$ cat config.mk
export PLATFORM = asap7
export DESIGN_NAME = move_buffer_flat
export DESIGN_NICKNAME = d
export VERILOG_FILES = /design/src/rtl/move_buffer_pkg.sv /design/src/rtl/move_buffer_if.sv /design/src/rtl/move_buffer.sv /design/src/flat_wrapper.sv
export SDC_FILE = /design/constraint.sdc
export NUM_CORES = 1
export LEC_CHECK = 0
export BUFFER_PORTS_ARGS = -buffer_cell BUFx2_ASAP7_75t_R
export CAP_MARGIN = 20
export CORE_ASPECT_RATIO = 0.8
export CORE_MARGIN = 2
export CORE_UTILIZATION = 40
export CORNER = TC
export DETAILED_ROUTE_END_ITERATION = 7
export GPL_ROUTABILITY_DRIVEN = 0
export MAX_ROUTING_LAYER = M5
export SLEW_MARGIN = 0
export SYNTH_ARGS = -nofsm -noshare
export SYNTH_HDL_FRONTEND = slang
export SYNTH_SLANG_ARGS = --single-unit
$ cat constraint.sdc
# times in ps, capacitances in fF
create_clock -name CLK -period 595 [get_ports CLK]
set_input_delay 119 -clock CLK [delete_from_list [all_inputs] [get_ports CLK]]
set_output_delay 119 -clock CLK [all_outputs]
set_load 2 [all_outputs]
$ cat src/rtl/move_buffer_pkg.sv
// move_buffer_pkg: shared constants for the move segment buffer.
//   MB_DEPTH      - number of segment entries (power of two, 2..16)
//   MB_DEPTH_BITS - log2(MB_DEPTH), pointer index width
//   MB_WORD_W     - width of the duration/increment/incinc fields
//   segment_t     - one complete move segment, packed
package move_buffer_pkg;

  localparam int MB_DEPTH      = 4;
  localparam int MB_DEPTH_BITS = 2;
  localparam int MB_WORD_W     = 64;

  typedef struct packed {
    logic                 dir;
    logic [MB_WORD_W-1:0] duration;
    logic [MB_WORD_W-1:0] increment;
    logic [MB_WORD_W-1:0] incinc;
  } segment_t;

endpackage

$ cat src/rtl/move_buffer_if.sv
// move_buffer_if: producer/consumer handshake and status bundle of the
// move segment buffer.
//   wr_*            - producer side (valid/ready plus segment fields)
//   rd_*            - consumer side (valid/ready plus head segment fields)
//   flush           - discard all queued segments
//   level/overflow  - occupancy and sticky write-while-full flag
//   clear_overflow  - clears the sticky flag
// Modports: slave = the buffer, master = the surrounding logic.
interface move_buffer_if
  import move_buffer_pkg::*;
#(
  parameter int WORD_W     = MB_WORD_W,
  parameter int DEPTH_BITS = MB_DEPTH_BITS
);

  logic              wr_valid;
  logic              wr_ready;
  logic              wr_dir;
  logic [WORD_W-1:0] wr_duration;
  logic [WORD_W-1:0] wr_increment;
  logic [WORD_W-1:0] wr_incinc;

  logic              rd_valid;
  logic              rd_ready;
  logic              rd_dir;
  logic [WORD_W-1:0] rd_duration;
  logic [WORD_W-1:0] rd_increment;
  logic [WORD_W-1:0] rd_incinc;

  logic                  flush;
  logic [DEPTH_BITS:0]   level;
  logic                  overflow;
  logic                  clear_overflow;

  modport slave (
    input  wr_valid, wr_dir, wr_duration, wr_increment, wr_incinc,
    output wr_ready,
    output rd_valid, rd_dir, rd_duration, rd_increment, rd_incinc,
    input  rd_ready,
    input  flush, clear_overflow,
    output level, overflow
  );

  modport master (
    output wr_valid, wr_dir, wr_duration, wr_increment, wr_incinc,
    input  wr_ready,
    input  rd_valid, rd_dir, rd_duration, rd_increment, rd_incinc,
    output rd_ready,
    output flush, clear_overflow,
    input  level, overflow
  );

endinterface

$ cat src/rtl/move_buffer.sv
// move_buffer: first-word-fall-through FIFO of coordinated-move segments
// between the SPI command decoder and the DDA step executor.
// Ports:
//   CLK   - system clock
//   reset - asynchronous, active-high reset
//   bus   - move_buffer_if.slave: write handshake, read handshake with the
//           head segment presented combinationally, flush, level,
//           sticky overflow and its clear.
module move_buffer
  import move_buffer_pkg::*;
#(
  parameter int DEPTH      = MB_DEPTH,
  parameter int DEPTH_BITS = MB_DEPTH_BITS,
  parameter int WORD_W     = MB_WORD_W
) (
  input  logic               CLK,
  input  logic               reset,
  move_buffer_if.slave       bus
);

  localparam logic [DEPTH_BITS:0] PTR_ONE = {{DEPTH_BITS{1'b0}}, 1'b1};

  logic [DEPTH_BITS:0] wr_ptr_q, wr_ptr_d;
  logic [DEPTH_BITS:0] rd_ptr_q, rd_ptr_d;
  logic [DEPTH_BITS:0] level_q, level_d;
  logic                overflow_q, overflow_d;

  logic              mem_dir [DEPTH];
  logic [WORD_W-1:0] mem_dur [DEPTH];
  logic [WORD_W-1:0] mem_inc [DEPTH];
  logic [WORD_W-1:0] mem_ii  [DEPTH];

  logic [DEPTH_BITS-1:0] wr_idx, rd_idx;
  logic                  empty, full, push, pop;

  assign wr_idx = wr_ptr_q[DEPTH_BITS-1:0];
  assign rd_idx = rd_ptr_q[DEPTH_BITS-1:0];

  // Extra wrap bit distinguishes full from empty when the indices match.
  assign empty = (wr_ptr_q == rd_ptr_q);
  assign full  = (wr_idx == rd_idx) && (wr_ptr_q[DEPTH_BITS] != rd_ptr_q[DEPTH_BITS]);

  // Handshake readiness comes only from registered pointers.
  assign bus.wr_ready = !full;
  assign bus.rd_valid = !empty;

  assign push = bus.wr_valid && !full;
  assign pop  = bus.rd_ready && !empty;

  always_comb begin
    wr_ptr_d   = wr_ptr_q;
    rd_ptr_d   = rd_ptr_q;
    level_d    = level_q;
    overflow_d = overflow_q;

    if (bus.flush) begin
      rd_ptr_d = wr_ptr_q;
      level_d  = '0;
    end else begin
      if (push) wr_ptr_d = wr_ptr_q + PTR_ONE;
      if (pop)  rd_ptr_d = rd_ptr_q + PTR_ONE;
      if (push && !pop)      level_d = level_q + PTR_ONE;
      else if (pop && !push) level_d = level_q - PTR_ONE;
    end

    // Set wins over clear so a coinciding overflow is never lost.
    if (bus.clear_overflow)      overflow_d = 1'b0;
    if (bus.wr_valid && full)    overflow_d = 1'b1;
  end

  always_ff @(posedge CLK or posedge reset) begin
    if (reset) begin
      wr_ptr_q   <= '0;
      rd_ptr_q   <= '0;
      level_q    <= '0;
      overflow_q <= 1'b0;
    end else begin
      wr_ptr_q   <= wr_ptr_d;
      rd_ptr_q   <= rd_ptr_d;
      level_q    <= level_d;
      overflow_q <= overflow_d;
    end
  end

  // Storage is deliberately not reset; validity is tracked by the pointers.
  always_ff @(posedge CLK) begin
    if (push && !bus.flush) begin
      mem_dir[wr_idx] <= bus.wr_dir;
      mem_dur[wr_idx] <= bus.wr_duration;
      mem_inc[wr_idx] <= bus.wr_increment;
      mem_ii[wr_idx]  <= bus.wr_incinc;
    end
  end

  // Head fields read as zero when empty so stale entries never leak out.
  assign bus.rd_dir       = empty ? 1'b0 : mem_dir[rd_idx];
  assign bus.rd_duration  = empty ? '0   : mem_dur[rd_idx];
  assign bus.rd_increment = empty ? '0   : mem_inc[rd_idx];
  assign bus.rd_incinc    = empty ? '0   : mem_ii[rd_idx];

  assign bus.level    = level_q;
  assign bus.overflow = overflow_q;

endmodule

$ cat src/flat_wrapper.sv
// flat-port wrapper written by rule: the top's interface ports become plain ports
module move_buffer_flat import move_buffer_pkg::*;
#(
  parameter int DEPTH      = MB_DEPTH,
  parameter int DEPTH_BITS = MB_DEPTH_BITS,
  parameter int WORD_W     = MB_WORD_W
)
  (CLK, reset, bus_wr_valid, bus_wr_dir, bus_wr_duration, bus_wr_increment, bus_wr_incinc, bus_wr_ready, bus_rd_valid, bus_rd_dir, bus_rd_duration, bus_rd_increment, bus_rd_incinc, bus_rd_ready, bus_flush, bus_clear_overflow, bus_level, bus_overflow);
  move_buffer_if #(.WORD_W(WORD_W), .DEPTH_BITS(DEPTH_BITS)) bus_i ();
  input  logic CLK;
  input  logic reset;
  input wire logic [$bits(bus_i.wr_valid)-1:0] bus_wr_valid;
  input wire logic [$bits(bus_i.wr_dir)-1:0] bus_wr_dir;
  input wire logic [$bits(bus_i.wr_duration)-1:0] bus_wr_duration;
  input wire logic [$bits(bus_i.wr_increment)-1:0] bus_wr_increment;
  input wire logic [$bits(bus_i.wr_incinc)-1:0] bus_wr_incinc;
  output wire logic [$bits(bus_i.wr_ready)-1:0] bus_wr_ready;
  output wire logic [$bits(bus_i.rd_valid)-1:0] bus_rd_valid;
  output wire logic [$bits(bus_i.rd_dir)-1:0] bus_rd_dir;
  output wire logic [$bits(bus_i.rd_duration)-1:0] bus_rd_duration;
  output wire logic [$bits(bus_i.rd_increment)-1:0] bus_rd_increment;
  output wire logic [$bits(bus_i.rd_incinc)-1:0] bus_rd_incinc;
  input wire logic [$bits(bus_i.rd_ready)-1:0] bus_rd_ready;
  input wire logic [$bits(bus_i.flush)-1:0] bus_flush;
  input wire logic [$bits(bus_i.clear_overflow)-1:0] bus_clear_overflow;
  output wire logic [$bits(bus_i.level)-1:0] bus_level;
  output wire logic [$bits(bus_i.overflow)-1:0] bus_overflow;
  assign bus_i.wr_valid = bus_wr_valid;
  assign bus_i.wr_dir = bus_wr_dir;
  assign bus_i.wr_duration = bus_wr_duration;
  assign bus_i.wr_increment = bus_wr_increment;
  assign bus_i.wr_incinc = bus_wr_incinc;
  assign bus_wr_ready = bus_i.wr_ready;
  assign bus_rd_valid = bus_i.rd_valid;
  assign bus_rd_dir = bus_i.rd_dir;
  assign bus_rd_duration = bus_i.rd_duration;
  assign bus_rd_increment = bus_i.rd_increment;
  assign bus_rd_incinc = bus_i.rd_incinc;
  assign bus_i.rd_ready = bus_rd_ready;
  assign bus_i.flush = bus_flush;
  assign bus_i.clear_overflow = bus_clear_overflow;
  assign bus_level = bus_i.level;
  assign bus_overflow = bus_i.overflow;
  move_buffer #(.DEPTH(DEPTH), .DEPTH_BITS(DEPTH_BITS), .WORD_W(WORD_W)) u_core (.CLK(CLK), .reset(reset), .bus(bus_i));
endmodule
==> results of run 1 <==
## what timing repair did
| item | CTS | global route |
|---|---|---|
| setup buffers | 0 | 8 |
| resized for setup | 0 | 6 |
| hold buffers | 0 | 0 |
| setup endpoints to repair | 0 | 106 |
## power by group
part           internal, mW  total [mW]  switching (mW)
sequential             3.06        3.68           0.618
combinational          2.62        4.83            2.21
clock                 0.627        1.21           0.583
## stage by stage
stage	utilization (%)	TNS, ps	hold WS, ps	power [mW]
after detailed placement	41.7	0	58.3	8.59
after global routing	43.4	-277	16.5	10.1
final	43.4	-193	28.5	9.72
after floorplan	-	0	54.7	7.61
after CTS	43.3	0	16.3	9.79
after global placement	41.7	0	57.5	8.58
## final timing paths
check / depth (start not counted) / start / end / slack (ps)
max in group asynchronous: 2 / reset / u_core.wr_ptr_q[1]$_DFFE_PP0P_ / 528
hold reg to reg: 1 / u_core.bus.overflow$_DFFE_PP0P_ / u_core.bus.overflow$_DFFE_PP0P_ / 58
setup / recovery: 6 / u_core.rd_ptr_q[1]$_DFFE_PP0P_ / bus_rd_incinc[55] / -17
min in group asynchronous: 2 / reset / u_core.bus.level[1]$_DFFE_PP0P_ / 38
setup reg to reg: 7 / u_core.wr_ptr_q[2]$_DFFE_PP0P_ / u_core.mem_dur[0][9]$_DFFE_PP_ / 127
hold / removal: 2 / bus_clear_overflow / u_core.bus.overflow$_DFFE_PP0P_ / 28
## cells in the mapped netlist
master	n
AOI21x1	2
DFFASRHQNx1	10
OR2x2	1
BUFx2	234
BUFx6f	36
OAI21x1	1
DFFHQNx1	772
AND5x1	2
XOR2x1	1
AND3x1	7
OR5x1	2
AOI211x1	1
NAND2x1	389
BUFx3	56
OA21x2	196
AND2x2	2
NOR2x1	775
XNOR2x2	8
AND4x1	2
AO21x1	776
XOR2x2	2
OR3x1	5
OA211x2	386
OAI22x1	1
TIEHIx1	1
INVx1	400
FAx1	1
AO211x2	2
## cells in the final DEF (no fill, tap or decap), drive strengths merged, types with 8 or more instances in the layout
master	netlist	routed
DFFHQN	772	772
AO21	776	776
DFFASRHQN	10	10
OA21	196	196
NAND2	389	389
BUF	326	517
TIEHI	1	10
XNOR2	8	8
OA211	386	386
INV	400	418
NOR2	775	775
## sequential cells by signal (all words and copies together) (netlist names)
register and cells:
u_core.mem_inc 256, u_core.bus.level 3, u_core.mem_ii 256, u_core.mem_dir 4
u_core.mem_dur 256, u_core.rd_ptr_q 3, u_core.wr_ptr_q 3, u_core.bus.overflow 1
## final cells by class
type / instances / area (sq um)
fillers: 6258 / 720
multi-input cells: 2562 / 240
flip-flops and latches: 782 / 229
repair buffers: 455 / 37.7
inverters: 400 / 17.5
clock buffers: 62 / 17.2
well taps: 296 / 8.63
clock inverters: 20 / 2.46
tie cells: 10 / 0.437
## logic make-up after synthesis
kind of cell    after synthesis
flops                       782
fa+ha+maj                     1
simple gates               1185
buf+inv                     726
other cells                   1
xor+xnor                     11
compound gates             1365
## per-layer routing
metal | up-vias | global-route usage [%] | part of all wire, %
M1 | 13700 | - | -
M2 | 17400 | 18.5 | 42
M3 | 1139 | 15.4 | 45
M4 | 396 | 2.35 | 6.7
M5 | 0 | 3.52 | 6.9
M6 | 0 | - | 0
M7 | - | - | 0
==> results.tsv, run 1 <==
metric	value	unit
post_dp_cell_area	532	sq um
maxSlewHeadroom	-2.67	%
cts_tree	built	
num_rows	118	
cts_max_path_buffers	3	
cp.arrival	493	ps
synth_largest_area_cell	DFFHQNx1	
status	finished, violations left	
critical_path.max_stage_delay	71	ps
wl	11100	um
path_buf_inv	3	
violations	slew limit, setup timing	
cts_num_sinks	782	
setup_viol_count_final	15	
fin_area	553	sq um
avgRoutedWirePerCell	2.41	um
syn_inst	4071	
skew	9.75	ps
synth-simple-area-share	20.2	%
wl_m2	4600	um
finalHoldViolCount	0	
critPathKind	reg2out	
placedCellCount	4495	
slew_viol_final	29	
worstPathCellList	BUFx6f, BUFx10, NAND2x1, OA211x2, OA21x2, BUFx2	
crit_path_start_kind	flip-flop	
drc_errors	0	
vdd_drop_max	6090	uV
avgViaCountPerCell	7.10	
first_pass_iters	4	
post-route-period-util	103	%
post-place-ws	144	ps
cp_slowest_cell	DFFASRHQNx1	
yosys_warnings	1	
globalRouteTotalUtil	10.5	%
grt_overflow_total	0	
synth_compound_area_share	26.1	%
ys_seq_area_share	44.6	%
cap_violations	0	
grt_pass1_wl	16800	um
synth_top_area_share	43.8	%
core	1270	sq um
start_util	40.3	%
post-dp-hpwl	6870	um
fin_nets	4455	
required	476	ps
syn_area	513	sq um
cts_root_buffer	BUFx8	
synthToLayoutAreaGrowth	7.71	%
die-area	1590	sq um
synthXorXnorAreaFrac	0.346	%
cts-buffers-inserted	44	
clk_pin_slew	17	ps
worstSetupEndpointType	primary output	
crit_family	buffers and inverters	
fmax	1630	MHz
fin_crit	612	ps
synth.avg_cell_area	0.126	sq um
die_y	36.0	um
grt_pass1_vias	29500	
drt_iter0_markers	829	
drive_gt1_share	26.6	%
vias	32600	
power_density	17600	nW/um^2
p_leak	439	nW
ys_ff_latch	782	
htree_num_levels	2	
hp-class	in2reg	
m4_length	745	um
antenna_cells	0	
instances_no_fill	4587	
synth_comb_area_leader	compound AO/OA/AOI/OAI gates	
synth.distinct_cells	28	
cp_max_fo	154	
grt_start_max_net_pins	155	
clk_latency	102	ps
ios	398	
tightest_slew	329	ps
die_w	44.1	um
ant_nets	0	
synth_area_leaders	DFFHQNx1 (44%), AO21x1 (13%), NOR2x1 (13%), OA211x2 (8.8%), NAND2x1 (6.6%)	
wl_m3	4950	um
io_buffers	397	
synth_fa_ha_area_share	0.0398	%
finalWorstSetupSlack	-16.7	ps
(Power assumes the default switching activity.)
==> run 2: changes to the inputs <==
--- a/config.mk
+++ b/config.mk
@@ -7,6 +7,8 @@
 export LEC_CHECK = 0
 export BUFFER_PORTS_ARGS = -buffer_cell BUFx2_ASAP7_75t_R
 export CAP_MARGIN = 20
+export CELL_PAD_IN_SITES_DETAIL_PLACEMENT = 0
+export CELL_PAD_IN_SITES_GLOBAL_PLACEMENT = 1
 export CORE_ASPECT_RATIO = 0.8
 export CORE_MARGIN = 2
 export CORE_UTILIZATION = 40
@@ -14,6 +16,7 @@
 export DETAILED_ROUTE_END_ITERATION = 7
 export GPL_ROUTABILITY_DRIVEN = 0
 export MAX_ROUTING_LAYER = M5
+export PLACE_DENSITY = 0.75
 export SLEW_MARGIN = 0
 export SYNTH_ARGS = -nofsm -noshare
 export SYNTH_HDL_FRONTEND = slang
==> run 2 against run 1 <==
Against the previous run: the flow finishes with violations (setup timing); final cell count decreased by 0.26%; hold slack worse by 2.8 ps; critical path depth stayed put; sequential cell count did not move; worst setup slack better by 6.5 ps; sequential power about the same; register-to-register slack gained 12 ps; core utilization down 0.14 points; count of clock-buffer cells in the layout up 6; wire length is 1.1% lower; combinational power hardly changed; clock power fell by 3%.
==> results.tsv, run 2 (same netlist as run 1, synthesis figures left out) <==
metric	value	unit	change
final_common_cell	AO21x1		
globalRouteTotalUtil	10.4	%	-0.17 points
grt_pass1_vias	28800		-2.4%
die_w	44.1	um	unchanged
critPathKind	reg2out		
maxSlewHeadroom	11.8	%	+14 points
holdBufCountCts	0		unchanged
worstSetupEndpointType	primary output		
post-dp-hpwl	6800	um	-0.95%
die-area	1590	sq um	unchanged
avgRoutedWirePerCell	2.39	um	-0.82%
required	476	ps	about the same
whs	25.7	ps	-2.76 ps
skew	8.62	ps	-1.13 ps
avgViaCountPerCell	7.13		+0.32%
ios	398		unchanged
drt_iter0_markers	725		-13%
path_buf_inv	3		unchanged
clk_pin_slew	16	ps	about the same
slew_viol_final	0		-100%
fin_crit	605	ps	-6.54 ps
tightest_slew	282	ps	-46.3 ps
finalWorstSetupSlack	-10.2	ps	+6.54 ps
layout_common_cells	AO21x1 (776), NOR2x1 (775), DFFHQNx1 (772)		
vdd_drop_max	5220	uV	-14%
cts_root_buffer	BUFx8		
p_leak	436	nW	-0.63%
drc_errors	0		unchanged
power_density	17500	nW/um^2	-0.37%
vias	32600		+0.061%
setup_viol_count_final	9		-6
clk_latency	99	ps	-2 ps
wl_m2	4550	um	-1.0%
post-place-ws	143	ps	-1.49 ps
finalHoldViolCount	0		unchanged
nFillCells	6410		+2.4%
grt_overflow_total	0		unchanged
first_pass_iters	4		unchanged
post-route-period-util	102	%	-1.1 points
core	1270	sq um	unchanged
m4_length	785	um	+5.4%
status	finished, violations left		
synthToLayoutAreaGrowth	7.37	%	
grt_pass1_wl	16500	um	-1.9%
worstPathCellList	BUFx10, BUFx12f, NAND2x1, OA211x2, OA21x2, BUFx2		
ant_nets	0		unchanged
cts_num_sinks	782		unchanged
reg_top3	u_core.mem_dur (256), u_core.mem_ii (256), u_core.mem_inc (256)		
cap_violations	0		unchanged
wl_m3	4790	um	-3.2%
fin_nets	4449		-0.13%
cts_tree	built		
violations	setup timing		
hp-class	in2reg		
crit_family	buffers and inverters		
start_util	40.3	%	unchanged
htree_num_levels	2		unchanged
io_buffers	397		unchanged
cp_slowest_cell	DFFASRHQNx1		
cp_max_fo	116		-25%
grt_start_max_net_pins	167		+7.7%
crit_path_start_kind	flip-flop		
die_y	36.0	um	unchanged
fmax	1650	MHz	+1.1%
cts-buffers-inserted	43		-2.3%
power.total	9.66	mW	-0.68%
cp.arrival	486	ps	-7 ps
wl	10900	um	-1.1%
critical_path.max_stage_delay	70	ps	about the same
fin_util	43.3	%	-0.14 points
antenna_cells	0		unchanged
num_rows	118		unchanged
drive_gt1_share	26.4	%	-0.18 points
cts_max_path_buffers	3		unchanged
ff2ff_setup_slack	138	ps	+12 ps
[run 2: per-stage QoR]
stage	TNS [ps]	cells	instance area (sq um)
after floorplan	0	4080	514
after global placement	0	4497	532
after detailed placement	0	4497	532
after CTS	0	4572	550
after global routing	-128	4575	551
final	-58.8	4575	551
[run 2: path summary, 6_finish.rpt]
path                                                 startpoint                              end  cells after the start
worst max-delay path             u_core.rd_ptr_q[1]$_DFFE_PP0P_                bus_rd_incinc[54]                      6
worst min-delay path                         bus_clear_overflow  u_core.bus.overflow$_DFFE_PP0P_                      2
worst max register to register   u_core.wr_ptr_q[1]$_DFFE_PP0P_  u_core.mem_inc[0][30]$_DFFE_PP_                      7
worst min register to register  u_core.bus.overflow$_DFFE_PP0P_  u_core.bus.overflow$_DFFE_PP0P_                      1
max in group asynchronous                                 reset   u_core.rd_ptr_q[2]$_DFFE_PP0P_                      2
min in group asynchronous                                 reset  u_core.bus.overflow$_DFFE_PP0P_                      2
[run 2: layout make-up]
class / instances / area, sq um / share of cell area, %
Clock buffer: 68 / 17.7 / 3.20
Clock inverter: 7 / 0.831 / 0.151
Inverter: 400 / 17.5 / 3.18
Multi-Input combinational cell: 2562 / 240 / 43.6
Sequential cell: 782 / 229 / 41.5
Tap cell: 296 / 8.63 / 1.57
Tie cell: 10 / 0.437 / 0.0793
Timing Repair Buffer: 450 / 37.1 / 6.73
[run 2: where the power goes]
part	switching [mW]	total [mW]	internal [mW]
clock network	0.549	1.17	0.624
logic	2.20	4.80	2.60
registers	0.617	3.68	3.07
[run 2: metal layers]
layer	part of all wire, %	GRT usage, %
M2	42	18.3
M3	44	14.8
M4	7.2	2.47
M5	7.4	3.63
M6	0	-
M7	0	-
[run 2: worst reg2reg max path, stage by stage, from the launching register on]
cell	delay (ps)
DFFASRHQNx1	79
XOR2x1	38
OR3x1	58
AND5x1	55
BUFx24	40
BUFx24	61
NOR2x1	87
AO21x1	22
[run 2: timing repair]
action                                  CTS  global route
endpoints found under the setup margin    0            29
resized for setup                         0             8
setup buffers                             0             2
